<file path="src/rtl/led_pattern_decoder.sv">
// Passive monitor for the running-light LED bus: classifies frame-to-frame changes,
// locks onto the active display mode and flags protocol errors on loss of lock.
module led_pattern_decoder #(
  parameter int LOCK_COUNT = 3,
  parameter int INT_M0     = 2,
  parameter int INT_M1     = 8,
  parameter int INT_M2     = 4,
  parameter int INT_M3     = 1
) (
  input  logic        Clk,
  input  logic        Rst,
  input  logic [25:0] led_in,
  output logic [1:0]  det_mode,
  output logic        locked,
  output logic        mode_change,
  output logic        err,
  output logic [7:0]  match_cnt
);

  typedef enum logic [1:0] {
    HUNT    = 2'd0,
    CONFIRM = 2'd1,
    LOCKED  = 2'd2
  } state_t;

  localparam logic [3:0] GAP_M0  = 4'(INT_M0);
  localparam logic [3:0] GAP_M1  = 4'(INT_M1);
  localparam logic [3:0] GAP_M2  = 4'(INT_M2);
  localparam logic [3:0] GAP_M3  = 4'(INT_M3);
  localparam logic [2:0] LOCK_N  = 3'(LOCK_COUNT);

  function automatic logic [4:0] popcount26(input logic [25:0] v);
    logic [4:0] c;
    c = 5'd0;
    for (int i = 0; i < 26; i++) begin
      c = c + {4'd0, v[i]};
    end
    return c;
  endfunction

  function automatic logic [3:0] expected_gap(input logic [1:0] mode);
    logic [3:0] g;
    case (mode)
      2'd0:    g = GAP_M0;
      2'd1:    g = GAP_M1;
      2'd2:    g = GAP_M2;
      2'd3:    g = GAP_M3;
      default: g = GAP_M0;
    endcase
    return g;
  endfunction

  state_t      state_r, state_s;
  logic [25:0] prev_led_r;
  logic [3:0]  gap_cnt_r;
  logic        primed_r;
  logic        ever_locked_r;
  logic [1:0]  cand_r, cand_s;
  logic [2:0]  cnt_r, cnt_s;
  logic [1:0]  det_mode_r, det_mode_s;
  logic        locked_r, locked_s;
  logic        mode_change_r, mode_change_s;
  logic        err_r, err_s;
  logic [7:0]  match_cnt_r, match_cnt_s;
  logic        enter_lock_s;

  logic [25:0] diff_s;
  logic        change_s, event_s, upper_zero_s, sym_pair_s, single_bit_s;
  logic        cls_valid_s, timeout_s;
  logic [1:0]  cls_mode_s, ref_mode_s;

  assign diff_s       = led_in ^ prev_led_r;
  assign change_s     = (led_in != prev_led_r);
  assign event_s      = change_s && primed_r;
  assign upper_zero_s = (led_in[25:8] == 18'd0);
  assign single_bit_s = (popcount26(diff_s) == 5'd1);
  assign sym_pair_s   = (diff_s == 26'h81) || (diff_s == 26'h42) ||
                        (diff_s == 26'h24) || (diff_s == 26'h18);
  assign ref_mode_s   = (state_r == LOCKED) ? det_mode_r : cand_r;
  assign timeout_s    = !change_s && (state_r != HUNT) &&
                        (gap_cnt_r > expected_gap(ref_mode_s));

  // Classify the current change by diff shape and interval; first match wins
  always_comb begin
    cls_valid_s = 1'b0;
    cls_mode_s  = 2'd0;
    if (upper_zero_s && ((led_in[7:0] == 8'h55) || (led_in[7:0] == 8'hAA)) &&
        (gap_cnt_r == GAP_M0)) begin
      cls_valid_s = 1'b1;
      cls_mode_s  = 2'd0;
    end else if (upper_zero_s && single_bit_s && (diff_s[25:8] == 18'd0) &&
                 (gap_cnt_r == GAP_M1)) begin
      cls_valid_s = 1'b1;
      cls_mode_s  = 2'd1;
    end else if (upper_zero_s && sym_pair_s && (gap_cnt_r == GAP_M2)) begin
      cls_valid_s = 1'b1;
      cls_mode_s  = 2'd2;
    end else if (single_bit_s && (gap_cnt_r == GAP_M3)) begin
      cls_valid_s = 1'b1;
      cls_mode_s  = 2'd3;
    end else begin
      cls_valid_s = 1'b0;
    end
  end

  // Lock FSM next-state and next-output logic
  always_comb begin
    state_s       = state_r;
    cand_s        = cand_r;
    cnt_s         = cnt_r;
    det_mode_s    = det_mode_r;
    locked_s      = locked_r;
    mode_change_s = 1'b0;
    err_s         = 1'b0;
    match_cnt_s   = match_cnt_r;
    enter_lock_s  = 1'b0;
    case (state_r)
      HUNT: begin
        if (event_s && cls_valid_s) begin
          cand_s = cls_mode_s;
          cnt_s  = 3'd1;
          if (LOCK_N == 3'd1) begin
            enter_lock_s = 1'b1;
          end else begin
            state_s = CONFIRM;
          end
        end else begin
          state_s = HUNT;
        end
      end
      CONFIRM: begin
        if (event_s) begin
          if (cls_valid_s && (cls_mode_s == cand_r)) begin
            cnt_s = cnt_r + 3'd1;
            if (cnt_s == LOCK_N) begin
              enter_lock_s = 1'b1;
            end else begin
              state_s = CONFIRM;
            end
          end else if (cls_valid_s) begin
            cand_s = cls_mode_s;
            cnt_s  = 3'd1;
          end else begin
            state_s = HUNT;
          end
        end else if (timeout_s) begin
          state_s = HUNT;
        end else begin
          state_s = CONFIRM;
        end
      end
      LOCKED: begin
        // A rejected event is consumed here; it does not seed the next hunt
        if (event_s && cls_valid_s && (cls_mode_s == det_mode_r)) begin
          match_cnt_s = match_cnt_r + 8'd1;
        end else if (event_s || timeout_s) begin
          err_s    = 1'b1;
          locked_s = 1'b0;
          state_s  = HUNT;
        end else begin
          state_s = LOCKED;
        end
      end
      default: begin
        state_s  = HUNT;
        locked_s = 1'b0;
      end
    endcase
    if (enter_lock_s) begin
      state_s       = LOCKED;
      det_mode_s    = cand_s;
      locked_s      = 1'b1;
      match_cnt_s   = 8'd0;
      mode_change_s = (cand_s != det_mode_r) || !ever_locked_r;
    end else begin
      mode_change_s = 1'b0;
    end
  end

  // Frame history, interval counter and priming
  always_ff @(posedge Clk or posedge Rst) begin
    if (Rst) begin
      prev_led_r <= 26'd0;
      gap_cnt_r  <= 4'd0;
      primed_r   <= 1'b0;
    end else begin
      prev_led_r <= led_in;
      if (change_s) begin
        gap_cnt_r <= 4'd1;
        primed_r  <= 1'b1;
      end else if (gap_cnt_r != 4'd15) begin
        gap_cnt_r <= gap_cnt_r + 4'd1;
      end else begin
        gap_cnt_r <= gap_cnt_r;
      end
    end
  end

  // FSM state and registered outputs
  always_ff @(posedge Clk or posedge Rst) begin
    if (Rst) begin
      state_r       <= HUNT;
      cand_r        <= 2'd0;
      cnt_r         <= 3'd0;
      det_mode_r    <= 2'd0;
      locked_r      <= 1'b0;
      mode_change_r <= 1'b0;
      err_r         <= 1'b0;
      match_cnt_r   <= 8'd0;
      ever_locked_r <= 1'b0;
    end else begin
      state_r       <= state_s;
      cand_r        <= cand_s;
      cnt_r         <= cnt_s;
      det_mode_r    <= det_mode_s;
      locked_r      <= locked_s;
      mode_change_r <= mode_change_s;
      err_r         <= err_s;
      match_cnt_r   <= match_cnt_s;
      ever_locked_r <= ever_locked_r | enter_lock_s;
    end
  end

  assign det_mode    = det_mode_r;
  assign locked      = locked_r;
  assign mode_change = mode_change_r;
  assign err         = err_r;
  assign match_cnt   = match_cnt_r;

endmodule
</file>
<file path="config.mk">
export PLATFORM = asap7
export DESIGN_NAME = led_pattern_decoder
export DESIGN_NICKNAME = d
export VERILOG_FILES = /design/src/rtl/led_pattern_decoder.sv
export SDC_FILE = /design/constraint.sdc
export NUM_CORES = 1
export LEC_CHECK = 0
export BUFFER_PORTS_ARGS = -buffer_cell BUFx2_ASAP7_75t_R
export CAP_MARGIN = 40
export CORE_UTILIZATION = 55
export CORNER = BC
export DETAILED_ROUTE_END_ITERATION = 12
export GPL_ROUTABILITY_DRIVEN = 0
export GPL_TIMING_DRIVEN = 1
export PLACE_DENSITY = 0.78
export SLEW_MARGIN = 40
export SYNTH_ARGS = -nofsm -noshare
export SYNTH_HDL_FRONTEND = slang
export SYNTH_SLANG_ARGS = --single-unit
export TNS_END_PERCENT = 30
</file>
<file path="constraint.sdc">
# times in ps, capacitances in fF
create_clock -name Clk -period 670 [get_ports Clk]
set_input_delay 100.5 -clock Clk [delete_from_list [all_inputs] [get_ports Clk]]
set_output_delay 100.5 -clock Clk [all_outputs]
set_load 1 [all_outputs]
</file>
==> summary.txt, run 1 <==
STATUS
-----------------------------------------------------------------------------
Result of the run                                                   completed

WORST SETUP PATH
-----------------------------------------------------------------------------
Sequence of cells on the critical path                           BUFx2 > XOR2x2 > INVx1 > FAx1 > FAx1 > INVx1 > FAx1 > INVx1 > FAx1 > INVx1 > FAx1 > XNOR2x2 > OR2x2 > AND5x1 > AO21x2 > XNOR2x2 > OR3x1 > OAI21x1 > AND3x4
CP Max Fanout                                                               7
Startpoint kind of the worst setup timing path                      input pin
Data arrival at the endpoint of the critical path                      635 ps
Slowest cell on crit path                                        FAx1_ASAP7_75t_R
Count of cells along the worst register-to-register path                   18
CP max stage delay                                                      53 ps
Crit path capture type                                               register
Cell repeated most along the worst path                          FAx1_ASAP7_75t_R
Worst Path Class, Setup                                             in -> reg
Critical path required time                                            699 ps
Source of the worst register-to-register timing path             prev_led_r[0]
Setup slack of the worst register-to-register path                      88 ps
Reg-to-reg endpoint                                              match_cnt[6]

FLOORPLANNING
-----------------------------------------------------------------------------
Total number of placement rows                                             34
Total die area                                                        129 um2
Horizontal extent of the die                                          11.4 um
Top Ports                                                                  41
Core Footprint                                                       85.8 um2
Effective utilization at floorplan                                      56.4%
Overall die height                                                    11.4 um

ROUTING
-----------------------------------------------------------------------------
Wire length after detailed routing                                     760 um
DRC viols                                                                   0
Post-detailed-route wirelength per cell                               1.59 um
M4 wire length                                                          64 um
Drt pass-1 iters                                                            4
Per-cell via count in the routed design                                  6.33
WL M3                                                                  427 um
Number of nets with antenna violations after routing                        0
Wl on M2                                                               245 um
Total via count in the routed design                                     3019
Starting DRC count in detailed routing                                     84

WORST HOLD PATH
-----------------------------------------------------------------------------
Worst hold path startpoint                                       ever_locked_r
Type of the tightest min-delay check                               reg -> reg
Hold path cells                                                             1
Terminating pin of the worst hold path                           ever_locked_r

FLOW RUN
-----------------------------------------------------------------------------
Number of max-cap violations                                                0

CLOCK NETWORK
-----------------------------------------------------------------------------
CTS max path bufs                                                           2
H-tree level count                                                          2
Root buf cell                                                    BUFx2_ASAP7_75t_R
Clock transition at the registers of the reported paths                 34 ps
Worst skew pair latency                                                 44 ps
Num CTS Buffers                                                             5
Setup bufs post-CTS                                                         0
PostCTS Resize Cnt                                                          0
Clock sink count                                                           52
Number of buffers inserted by hold repair at cts                            0
TritonCTS clock tree                                                     done

STA
-----------------------------------------------------------------------------
Setup repair after global routing missed its margin                        no
Largest clock skew in the final design                                5.76 ps
Slew at the pin with the worst max-slew slack                          112 ps
Rel. slew slack                                                         65.1%
Maximum frequency from static timing analysis                        1650 MHz
Setup total negative slack                                               0 ps
Hold Violations, Final                                                      0
Setup violation total in the final timing report                            0
Min Tclk post-route                                                    606 ps
Number of max-slew violations in the final report                           0
Share of the clock period used by the worst path                        90.5%

LAYOUT
-----------------------------------------------------------------------------
Count of fill cells added during filler insertion                         461
Count of antenna diodes in the layout                                       0
Final #Nets                                                               451
Layout overhead on the synthesized area                                 15.6%
Finished Core Util                                                      65.2%
Number of standard cells in the final layout excluding fillers            477
Fraction of layout instances using a drive strength above 1             29.1%

PWR
-----------------------------------------------------------------------------
Internal cell power                                                  0.187 mW
Switch share                                                            38.8%
Share of total power in combinational logic                             45.8%
Power share of the clock group                                          22.9%
Final Power                                                          0.305 mW
Worst ir drop on vdd                                                  2.06 mV
Leak Pwr                                                              31.3 nW
Switching power of the nets                                          0.118 mW
Power per unit of standard cell area                              5460 mW/mm2
Sequential share of power                                               31.4%

PLACE
-----------------------------------------------------------------------------
Post-DP HPWL                                                           644 um
Placed instance count                                                     469
Quantity of I/O buffers inserted on ports                                  40

SYNTHESIS
-----------------------------------------------------------------------------
Xor and xnor fraction of the mapped netlist area                        12.6%
Yosys synthesis warning count                                               1
Adder-cell area share of the yosys netlist                              6.33%
Simple-gate portion of the synthesized area                             21.2%
Most common cell in the netlist                                  DFFASRHQNx1_ASAP7_75t_R
Biggest area consumer among synthesized cells                    DFFASRHQNx1_ASAP7_75t_R
Post-synthesis instance total                                             315
Commonest register cell after synthesis                          DFFASRHQNx1_ASAP7_75t_R
Ranking of synthesized cells by instance count                   DFFASRHQNx1_ASAP7_75t_R, INVx1_ASAP7_75t_R, AO21x1_ASAP7_75t_R, FAx1_ASAP7_75t_R, NAND2x1_ASAP7_75t_R
Syn Area/Cell                                                       0.153 um2
Register bit total from synthesis                                          52
Combined area of all synthesized cells                               48.3 um2
Unique masters post-synth                                                  42
Leading post-synthesis cells by cell area                        DFFASRHQNx1_ASAP7_75t_R, FAx1_ASAP7_75t_R, INVx1_ASAP7_75t_R
Compound-cell area share of the yosys netlist                           13.2%
Largest family of logic cells by synthesized area                simple AND/OR/NAND/NOR gates
Proportion of synthesized chip area in sequential cells                 40.8%
Fraction of registers with async set/reset                               100%
Yosys top cell area share                                               40.8%

GRT
-----------------------------------------------------------------------------
Aggregate global routing overflow                                           0
Pin count of the biggest net entering global routing                       53
Wire length of the first global-routing pass                          1310 um
Total global routing track utilization                                  7.89%
Vias in the first global route                                           2976

-- layout make-up --
class	count	area (um2)	share of cell area (%)
Sequential cell	52	19.7	35.3
Tap cell	68	1.98	3.55
Inverter	50	2.19	3.91
Clock buffer	7	0.831	1.49
Tie cell	52	2.27	4.07
Multi-Input combinational cell	206	25.8	46.2
Timing Repair Buffer	41	3.00	5.37
Clock inverter	1	0.102	0.183
-- stage by stage --
stage | instance area [um2] | hold slack, ps | worst slack, ps
global placement | 55.0 | 39.0 | 31.2
detailed placement | 55.0 | 38.8 | 19.4
CTS | 55.9 | 39.1 | 64.2
global route | 55.9 | 39.9 | 45.8
floorplan | 50.6 | 37.4 | 64.6
finish | 55.9 | 39.0 | 63.8
-- routing by layer --
layer	share of wire, %	global-route usage (%)	vias up
M1	-	-	1149
M2	32	15.9	1686
M3	56	17.9	155
M4	8.4	2.33	29
M5	3.0	2.09	0
M6	0	0	0
M7	0	0	-
-- cells by family (layout without fill, tap and decap cells) --
family	count (synthesis)	count (layout)
other	1	52
adders and majority gates	15	15
buffers and inverters	56	99
AOI/OAI and AO/OA	56	56
xor gates and xnor gates	37	37
and+or+nand+nor	98	98
DFF	52	52
-- flip-flops by register name (all words and copies together) (netlist names) --
register and flops:
primed_r 1, prev_led_r 26, mode_change 1, ever_locked_r 1
cnt_r 3, match_cnt 8, gap_cnt_r 4, cand_r 2
err 1, state_r 2, det_mode 2, locked 1
-- cell usage in the layout (no fill, tap or decap), types with 2 or more instances in the layout --
| cell type | netlist | final |
|---|---|---|
| OA211x2_ASAP7_75t_R | 7 | 7 |
| FAx1_ASAP7_75t_R | 15 | 15 |
| BUFx2_ASAP7_75t_R | 3 | 45 |
| AND2x2_ASAP7_75t_R | 11 | 11 |
| AND5x1_ASAP7_75t_R | 5 | 5 |
| AO32x1_ASAP7_75t_R | 3 | 3 |
| OAI22x1_ASAP7_75t_R | 2 | 2 |
| OR2x2_ASAP7_75t_R | 8 | 8 |
| OR5x1_ASAP7_75t_R | 4 | 4 |
| DFFASRHQNx1_ASAP7_75t_R | 52 | 52 |
| BUFx12_ASAP7_75t_R | 0 | 2 |
| AOI21x1_ASAP7_75t_R | 8 | 8 |
| OA21x2_ASAP7_75t_R | 8 | 8 |
| AO21x1_ASAP7_75t_R | 15 | 15 |
| NOR3x1_ASAP7_75t_R | 2 | 2 |
| XOR2x2_ASAP7_75t_R | 12 | 12 |
| OAI21x1_ASAP7_75t_R | 6 | 6 |
| AND2x4_ASAP7_75t_R | 2 | 2 |
| AND3x1_ASAP7_75t_R | 9 | 9 |
| XNOR2x1_ASAP7_75t_R | 11 | 11 |
| TIEHIx1_ASAP7_75t_R | 1 | 52 |
| INVx1_ASAP7_75t_R | 50 | 50 |
| OR4x1_ASAP7_75t_R | 9 | 9 |
| OR3x1_ASAP7_75t_R | 5 | 5 |
| AOI211x1_ASAP7_75t_R | 3 | 3 |
| NOR2x1_ASAP7_75t_R | 9 | 9 |
| XNOR2x2_ASAP7_75t_R | 13 | 13 |
| NAND2x1_ASAP7_75t_R | 14 | 14 |
| AND4x1_ASAP7_75t_R | 13 | 13 |
-- worst max-delay path: cells and delay by family --
| kind | cells | cell delay [ps] |
|---|---|---|
| xor gates and xnor gates | 3 | 83 |
| adders and majority gates | 5 | 223 |
| buffers and inverters | 5 | 70 |
| and+or+nand+nor | 4 | 114 |
| AOI/OAI and AO/OA | 2 | 41 |
-- power groups by stage --
stage               clock [mW]  sequential (mW)  combinational, mW
floorplan                    0           0.0982              0.126
global placement             0           0.0984              0.137
detailed placement           0           0.0985              0.140
CTS                     0.0711           0.0958              0.141
global route            0.0738           0.0961              0.147
finish                  0.0698           0.0957              0.140
-- worst max-delay path by stage --
stage,from,endpoint,slack (ps)
after floorplan,led_in[0],match_cnt[0],65
after global placement,led_in[0],match_cnt[6],31
after detailed placement,led_in[0],match_cnt[6],19
after CTS,led_in[0],match_cnt[6],64
after global routing,led_in[0],match_cnt[6],46
final,led_in[0],match_cnt[6],64
No activity file was read; power rests on OpenSTA's default activity.
==> run 2: changes to the inputs <==
--- a/config.mk
+++ b/config.mk
@@ -12,7 +12,7 @@
 export DETAILED_ROUTE_END_ITERATION = 12
 export GPL_ROUTABILITY_DRIVEN = 0
 export GPL_TIMING_DRIVEN = 1
-export PLACE_DENSITY = 0.78
+export PLACE_DENSITY = 0.79
 export SLEW_MARGIN = 40
 export SYNTH_ARGS = -nofsm -noshare
 export SYNTH_HDL_FRONTEND = slang
==> run 2 against run 1 <==
  * Worst setup slack got worse by 1.1 ps
  * Worst hold slack improved by 1.2 ps
  * Die area unchanged
  * Combinational power about the same
  * Critical endpoint unchanged
  * Largest cell class unchanged
  * Largest power group unchanged
==> summary.txt, run 2 (synthesis results as in run 1) <==
WORST SETUP PATH
-----------------------------------------------------------------------------
Setup slack of the worst register-to-register path                      87 ps   about the same
Buffers & Inverters on Critical Path                                        5   unchanged
Data arrival at the endpoint of the critical path                      636 ps   about the same
CP Max Fanout                                                               7   unchanged
Crit. Startpoint                                                    led_in[1]
Source of the worst register-to-register timing path             prev_led_r[0]
Critical path required time                                            698 ps   about the same
Count of cell instances traversed by the critical path                     19   unchanged
Slowest cell on crit path                                        FAx1_ASAP7_75t_R
Sequence of cells on the critical path                           BUFx2 > XOR2x2 > INVx1 > FAx1 > FAx1 > INVx1 > FAx1 > INVx1 > FAx1 > INVx1 > FAx1 > XNOR2x2 > OR2x2 > AND5x1 > AO21x2 > XNOR2x2 > OR3x1 > OAI21x1 > AND3x4
Reg-to-reg endpoint                                              match_cnt[6]
Crit path capture type                                               register
Startpoint kind of the worst setup timing path                      input pin
Count of cells along the worst register-to-register path                   18   unchanged
Delay-heaviest family, CP                                         adder cells
Cell repeated most along the worst path                          FAx1_ASAP7_75t_R
CP max stage delay                                                      51 ps   -2 ps
Worst Path Class, Setup                                             in -> reg
Critical Path End                                                match_cnt[6]

LAYOUT
-----------------------------------------------------------------------------
Final #Nets                                                               451   unchanged
Number of flip-flops in the largest register                               26   unchanged
Fraction of layout instances using a drive strength above 1             29.1%   unchanged
Count of fill cells added during filler insertion                         429   -6.9%
Storage element area                                                 19.7 um2   unchanged
Finished Core Util                                                      64.9%   -0.22 points
Biggest register                                                   prev_led_r
Commonest cells after routing, fill and taps aside               DFFASRHQNx1_ASAP7_75t_R, TIEHIx1_ASAP7_75t_R, INVx1_ASAP7_75t_R
Combined area of the multi-input logic cells                         25.8 um2   unchanged
Count of antenna diodes in the layout                                       0   unchanged
Layout overhead on the synthesized area                                 15.2%
Number of standard cells in the final layout excluding fillers            477   unchanged

CLOCK NETWORK
-----------------------------------------------------------------------------
Number of buffers inserted by hold repair at cts                            0   unchanged
Root buf cell                                                    BUFx2_ASAP7_75t_R
Clock transition at the registers of the reported paths                 32 ps   about the same
Worst skew pair latency                                                 43 ps   about the same
TritonCTS clock tree                                                     done
H-tree level count                                                          2   unchanged
Clock sink count                                                           52   unchanged
PostCTS Resize Cnt                                                          0   unchanged
Num CTS Buffers                                                             5   unchanged
CTS max path bufs                                                           2   unchanged
Setup bufs post-CTS                                                         0   unchanged

STA
-----------------------------------------------------------------------------
Setup violation total in the final timing report                            0   unchanged
Share of the clock period used by the worst path                        90.6%   +0.16 points
Maximum frequency from static timing analysis                        1650 MHz   -0.17%
Hold Violations, Final                                                      0   unchanged
Setup repair after global routing missed its margin                        no
Rel. slew slack                                                         63.7%   -1.4 points
Number of max-slew violations in the final report                           0   unchanged
Min Tclk post-route                                                    607 ps   +1.06 ps
Largest clock skew in the final design                                4.81 ps   -0.959 ps
Slew at the pin with the worst max-slew slack                          116 ps   +4.46 ps
Setup total negative slack                                               0 ps   unchanged
Worst hold slack                                                      40.2 ps   +1.23 ps

ROUTING
-----------------------------------------------------------------------------
Number of nets with antenna violations after routing                        0   unchanged
Drt pass-1 iters                                                            3   -1
Wl on M2                                                               245 um   unchanged
Total via count in the routed design                                     3101   +2.7%
Starting DRC count in detailed routing                                     67   -20%
WL M3                                                                  448 um   +4.9%
DRC viols                                                                   0   unchanged
Wire length after detailed routing                                     791 um   +4.1%
Per-cell via count in the routed design                                  6.50   +2.7%
Post-detailed-route wirelength per cell                               1.66 um   +4.1%
M4 wire length                                                          72 um   +13%

GRT
-----------------------------------------------------------------------------
Pin count of the biggest net entering global routing                       53   unchanged
Aggregate global routing overflow                                           0   unchanged
Wire length of the first global-routing pass                          1350 um   +3.1%
Vias in the first global route                                           3150   +5.8%
Total global routing track utilization                                  8.19%   +0.30 points

PLACE
-----------------------------------------------------------------------------
Placed instance count                                                     469   unchanged
Post-DP HPWL                                                           656 um   +1.9%
Quantity of I/O buffers inserted on ports                                  40   unchanged

FLOORPLANNING
-----------------------------------------------------------------------------
Effective utilization at floorplan                                      56.4%   unchanged
Top Ports                                                                  41   unchanged
Overall die height                                                    11.4 um   unchanged
Total number of placement rows                                             34   unchanged
Core Footprint                                                       85.8 um2   unchanged
Horizontal extent of the die                                          11.4 um   unchanged
Total die area                                                        129 um2   unchanged

WORST HOLD PATH
-----------------------------------------------------------------------------
Type of the tightest min-delay check                               reg -> reg

PWR
-----------------------------------------------------------------------------
Final Power                                                          0.296 mW   -3.2%
Leak Pwr                                                              31.1 nW   -0.69%
Power per unit of standard cell area                              5310 mW/mm2   -2.8%
Worst ir drop on vdd                                                  2.48 mV   +20%

FLOW RUN
-----------------------------------------------------------------------------
Number of max-cap violations                                                0   unchanged

STATUS
-----------------------------------------------------------------------------
Result of the run                                                   completed

## run 2: cell count changes in the layout (fill, tap and decap cells not counted)
| cell | previous run | this run |
|---|---|---|
| BUFx2_ASAP7_75t_R | 45 | 46 |
| INVx5_ASAP7_75t_R | 1 | 0 |
| BUFx12_ASAP7_75t_R | 2 | 1 |
| INVx3_ASAP7_75t_R | 0 | 1 |
## run 2: layout make-up
cell class / count / share of cell area (%)
inverters: 50 / 3.93
tie cells: 52 / 4.08
clock inverters: 1 / 0.131
flip-flops and latches: 52 / 35.4
repair buffers: 41 / 5.39
multi-input cells: 206 / 46.3
clock buffers: 7 / 1.20
well taps: 68 / 3.56
## run 2: power breakdown
part           internal [mW]  total (mW)  leakage [nW]  switching [mW]
clock network         0.0232      0.0598         0.538          0.0366
registers             0.0918      0.0957          6.08         0.00384
logic                 0.0630       0.140          24.5          0.0772
## run 2: how the worst min path moves through the flow
| stage | startpoint | endpoint | slack, ps | cells past startpoint |
|---|---|---|---|---|
| 2_1_floorplan | ever_locked_r | ever_locked_r | 37 | 1 |
| 3_3_place_gp | ever_locked_r | ever_locked_r | 40 | 1 |
| 3_5_place_dp | ever_locked_r | ever_locked_r | 40 | 1 |
| 4_1_cts | ever_locked_r | ever_locked_r | 40 | 1 |
| 5_1_grt | ever_locked_r | ever_locked_r | 41 | 1 |
| 6_report | ever_locked_r | ever_locked_r | 40 | 1 |
## run 2: per-layer routing
| metal | track usage, % | share of wire, % |
|---|---|---|
| M4 | 2.20 | 9.1 |
| M2 | 16.1 | 31 |
| M6 | 0 | 0 |
| M5 | 2.12 | 3.0 |
| M3 | 19.1 | 57 |
| M7 | 0 | 0 |
## run 2: per-stage QoR
| stage | setup slack (ps) | area (um2) |
|---|---|---|
| 2_1_floorplan | 64.6 | 50.6 |
| 3_3_place_gp | 31.1 | 55.0 |
| 3_5_place_dp | 20.0 | 55.0 |
| 4_1_cts | 63.8 | 55.7 |
| 5_1_grt | 43.7 | 55.7 |
| 6_report | 62.7 | 55.7 |
==> run 3: changes to the inputs <==
--- a/config.mk
+++ b/config.mk
@@ -5,14 +5,14 @@
 export SDC_FILE = /design/constraint.sdc
 export NUM_CORES = 1
 export LEC_CHECK = 0
-export BUFFER_PORTS_ARGS = -buffer_cell BUFx2_ASAP7_75t_R
 export CAP_MARGIN = 40
 export CORE_UTILIZATION = 55
 export CORNER = BC
 export DETAILED_ROUTE_END_ITERATION = 12
+export DONT_BUFFER_PORTS = 1
 export GPL_ROUTABILITY_DRIVEN = 0
 export GPL_TIMING_DRIVEN = 1
-export PLACE_DENSITY = 0.79
+export PLACE_DENSITY = 0.75
 export SLEW_MARGIN = 40
 export SYNTH_ARGS = -nofsm -noshare
 export SYNTH_HDL_FRONTEND = slang
==> run 3 against run 2 <==
  * Clock power fell by 1%
  * Power fell by 2.6%
  * Final cell count fell by 8.4%
  * Critical path depth fell by 1
  * Sequential cell count did not move
  * Worst hold slack got worse by 0.45 ps
  * Sequential power barely moved
  * Routed wire length fell by 6.8%
  * Die area did not move
  * Non-clock buffer count fell by 40
  * Via count fell by 6.7%
  * Fmax rose by 3.0%
  * Critical endpoint unchanged
==> summary.txt, run 3 (synthesis results as in run 1) <==
ROUTING
-----------------------------------------------------------------------------
DRC viols                                                                   0   unchanged
Wire length after detailed routing                                     737 um   -6.8%
M4 wire length                                                          58 um   -19%
Wl on M2                                                               242 um   -1.2%
Number of nets with antenna violations after routing                        0   unchanged
Total via count in the routed design                                     2894   -6.7%
Per-cell via count in the routed design                                  6.62   +1.9%
Drt pass-1 iters                                                            3   unchanged
WL M3                                                                  402 um   -10%
Post-detailed-route wirelength per cell                               1.69 um   +1.7%
Starting DRC count in detailed routing                                     58   -13%

LAYOUT
-----------------------------------------------------------------------------
Layout overhead on the synthesized area                                 9.20%
Number of flip-flops in the largest register                               26   unchanged
Number of standard cells in the final layout excluding fillers            437   -8.4%
Final #Nets                                                               411   -8.9%
Count of antenna diodes in the layout                                       0   unchanged
Finished Core Util                                                      61.5%   -3.4 points
Fraction of layout instances using a drive strength above 1             21.4%   -7.7 points
Commonest cells after routing, fill and taps aside               DFFASRHQNx1_ASAP7_75t_R, TIEHIx1_ASAP7_75t_R, INVx1_ASAP7_75t_R
Biggest register                                                   prev_led_r

PLACE
-----------------------------------------------------------------------------
Placed instance count                                                     429   -8.5%
Post-DP HPWL                                                           615 um   -6.2%
Worst slack at placement                                              37.4 ps   +17.5 ps
Quantity of I/O buffers inserted on ports                                   0   -100%

WORST SETUP PATH
-----------------------------------------------------------------------------
Source of the worst register-to-register timing path             prev_led_r[0]
Setup slack of the worst register-to-register path                      88 ps   about the same
Startpoint kind of the worst setup timing path                      input pin
Slowest cell on crit path                                        FAx1_ASAP7_75t_R
CP max stage delay                                                      53 ps   +2 ps
Data arrival at the endpoint of the critical path                      618 ps   -17 ps
Crit path capture type                                               register
Cell repeated most along the worst path                          FAx1_ASAP7_75t_R
Critical path required time                                            699 ps   about the same
Reg-to-reg endpoint                                              match_cnt[6]
Count of cells along the worst register-to-register path                   18   unchanged
CP Max Fanout                                                               7   unchanged
Sequence of cells on the critical path                           XOR2x2 > INVx1 > FAx1 > FAx1 > INVx1 > FAx1 > INVx1 > FAx1 > INVx1 > FAx1 > XNOR2x2 > OR2x2 > AND5x1 > AO21x2 > XNOR2x2 > OR3x1 > OAI21x1 > AND3x4
Worst Path Class, Setup                                             in -> reg

STA
-----------------------------------------------------------------------------
Hold Violations, Final                                                      0   unchanged
Share of the clock period used by the worst path                        88.0%   -2.7 points
Setup violation total in the final timing report                            0   unchanged
Min Tclk post-route                                                    589 ps   -17.9 ps
Minimum setup slack in the final design                               80.6 ps   +17.9 ps
Setup total negative slack                                               0 ps   unchanged
Number of max-slew violations in the final report                           0   unchanged
Rel. slew slack                                                         63.5%   -0.21 points
Setup repair after global routing missed its margin                        no
Slew at the pin with the worst max-slew slack                          117 ps   +0.673 ps
Largest clock skew in the final design                                5.04 ps   +0.238 ps
Maximum frequency from static timing analysis                        1700 MHz   +3.0%

CLOCK NETWORK
-----------------------------------------------------------------------------
Worst skew pair latency                                                 43 ps   about the same
Clock transition at the registers of the reported paths                 34 ps   about the same
CTS max path bufs                                                           2   unchanged
Root buf cell                                                    BUFx2_ASAP7_75t_R
Number of buffers inserted by hold repair at cts                            0   unchanged
H-tree level count                                                          2   unchanged
TritonCTS clock tree                                                     done
Clock sink count                                                           52   unchanged
PostCTS Resize Cnt                                                          0   unchanged
Num CTS Buffers                                                             5   unchanged
Setup bufs post-CTS                                                         0   unchanged

WORST HOLD PATH
-----------------------------------------------------------------------------
Hold path cells                                                             1   unchanged
Terminating pin of the worst hold path                           ever_locked_r
Worst hold path startpoint                                       ever_locked_r
Type of the tightest min-delay check                               reg -> reg

FLOORPLANNING
-----------------------------------------------------------------------------
Core Footprint                                                       85.8 um2   unchanged
Total die area                                                        129 um2   unchanged
Horizontal extent of the die                                          11.4 um   unchanged
Top Ports                                                                  41   unchanged
Total number of placement rows                                             34   unchanged
Effective utilization at floorplan                                      56.4%   unchanged
Overall die height                                                    11.4 um   unchanged

FLOW RUN
-----------------------------------------------------------------------------
Number of max-cap violations                                                0   unchanged

PWR
-----------------------------------------------------------------------------
Leak Pwr                                                              28.8 nW   -7.5%
Power per unit of standard cell area                              5460 mW/mm2   +2.8%
Worst ir drop on vdd                                                  1.97 mV   -20%
Final Power                                                          0.288 mW   -2.6%

GRT
-----------------------------------------------------------------------------
Aggregate global routing overflow                                           0   unchanged
Total global routing track utilization                                  7.49%   -0.70 points
Wire length of the first global-routing pass                          1240 um   -8.5%
Pin count of the biggest net entering global routing                       53   unchanged
Vias in the first global route                                           2815   -11%

STATUS
-----------------------------------------------------------------------------
Result of the run                                                   completed

-- run 3: cell count changes in the layout (fill, tap and decap cells not counted) --
cell | before | now
BUFx2_ASAP7_75t_R | 46 | 6
-- run 3: report_power, final --
part           switching (mW)  internal, mW
clock network          0.0361        0.0232
registers             0.00388        0.0918
logic                  0.0728        0.0603
-- run 3: worst max path at each step --
stage                    from            to  slack (ps)
floorplan           led_in[0]  match_cnt[0]          65
global placement    led_in[0]  match_cnt[6]          47
detailed placement  led_in[0]  match_cnt[6]          37
CTS                 led_in[0]  match_cnt[6]          81
global route        led_in[0]  match_cnt[6]          68
finish              led_in[0]  match_cnt[6]          81
-- run 3: cell type report --
type                       instances  area, um2
clock buffer                       7      0.671
clock inverter                     1     0.0729
fill                             436       33.0
inverter                          50       2.19
multi-input combinational        206       25.8
sequential                        52       19.7
tap                               68       1.98
tie                               52       2.27
timing repair buffer               1     0.0875
-- run 3: routing by layer --
metal | GRT usage, % | part of all wire (%)
M2 | 14.9 | 33
M5 | 2.45 | 4.5
M7 | 0 | 0
M6 | 0 | 0
M4 | 2.40 | 7.9
M3 | 16.7 | 55
-- run 3: through the flow --
| stage | cell area, um2 | hold slack (ps) |
|---|---|---|
| floorplan | 50.6 | 37.4 |
| global placement | 52.0 | 39.3 |
| detailed placement | 52.0 | 39.3 |
| CTS | 52.8 | 39.8 |
| global route | 52.8 | 40.7 |
| finish | 52.8 | 39.8 |
-- run 3: worst max-delay path: cells and delay by family --
family / cells / cell delay, ps
XOR/XNOR: 3 / 80
AND/OR/NAND/NOR: 4 / 114
adder cells (fa/ha/maj): 5 / 223
buffers and inverters: 4 / 57
AO/OA/AOI/OAI: 2 / 41
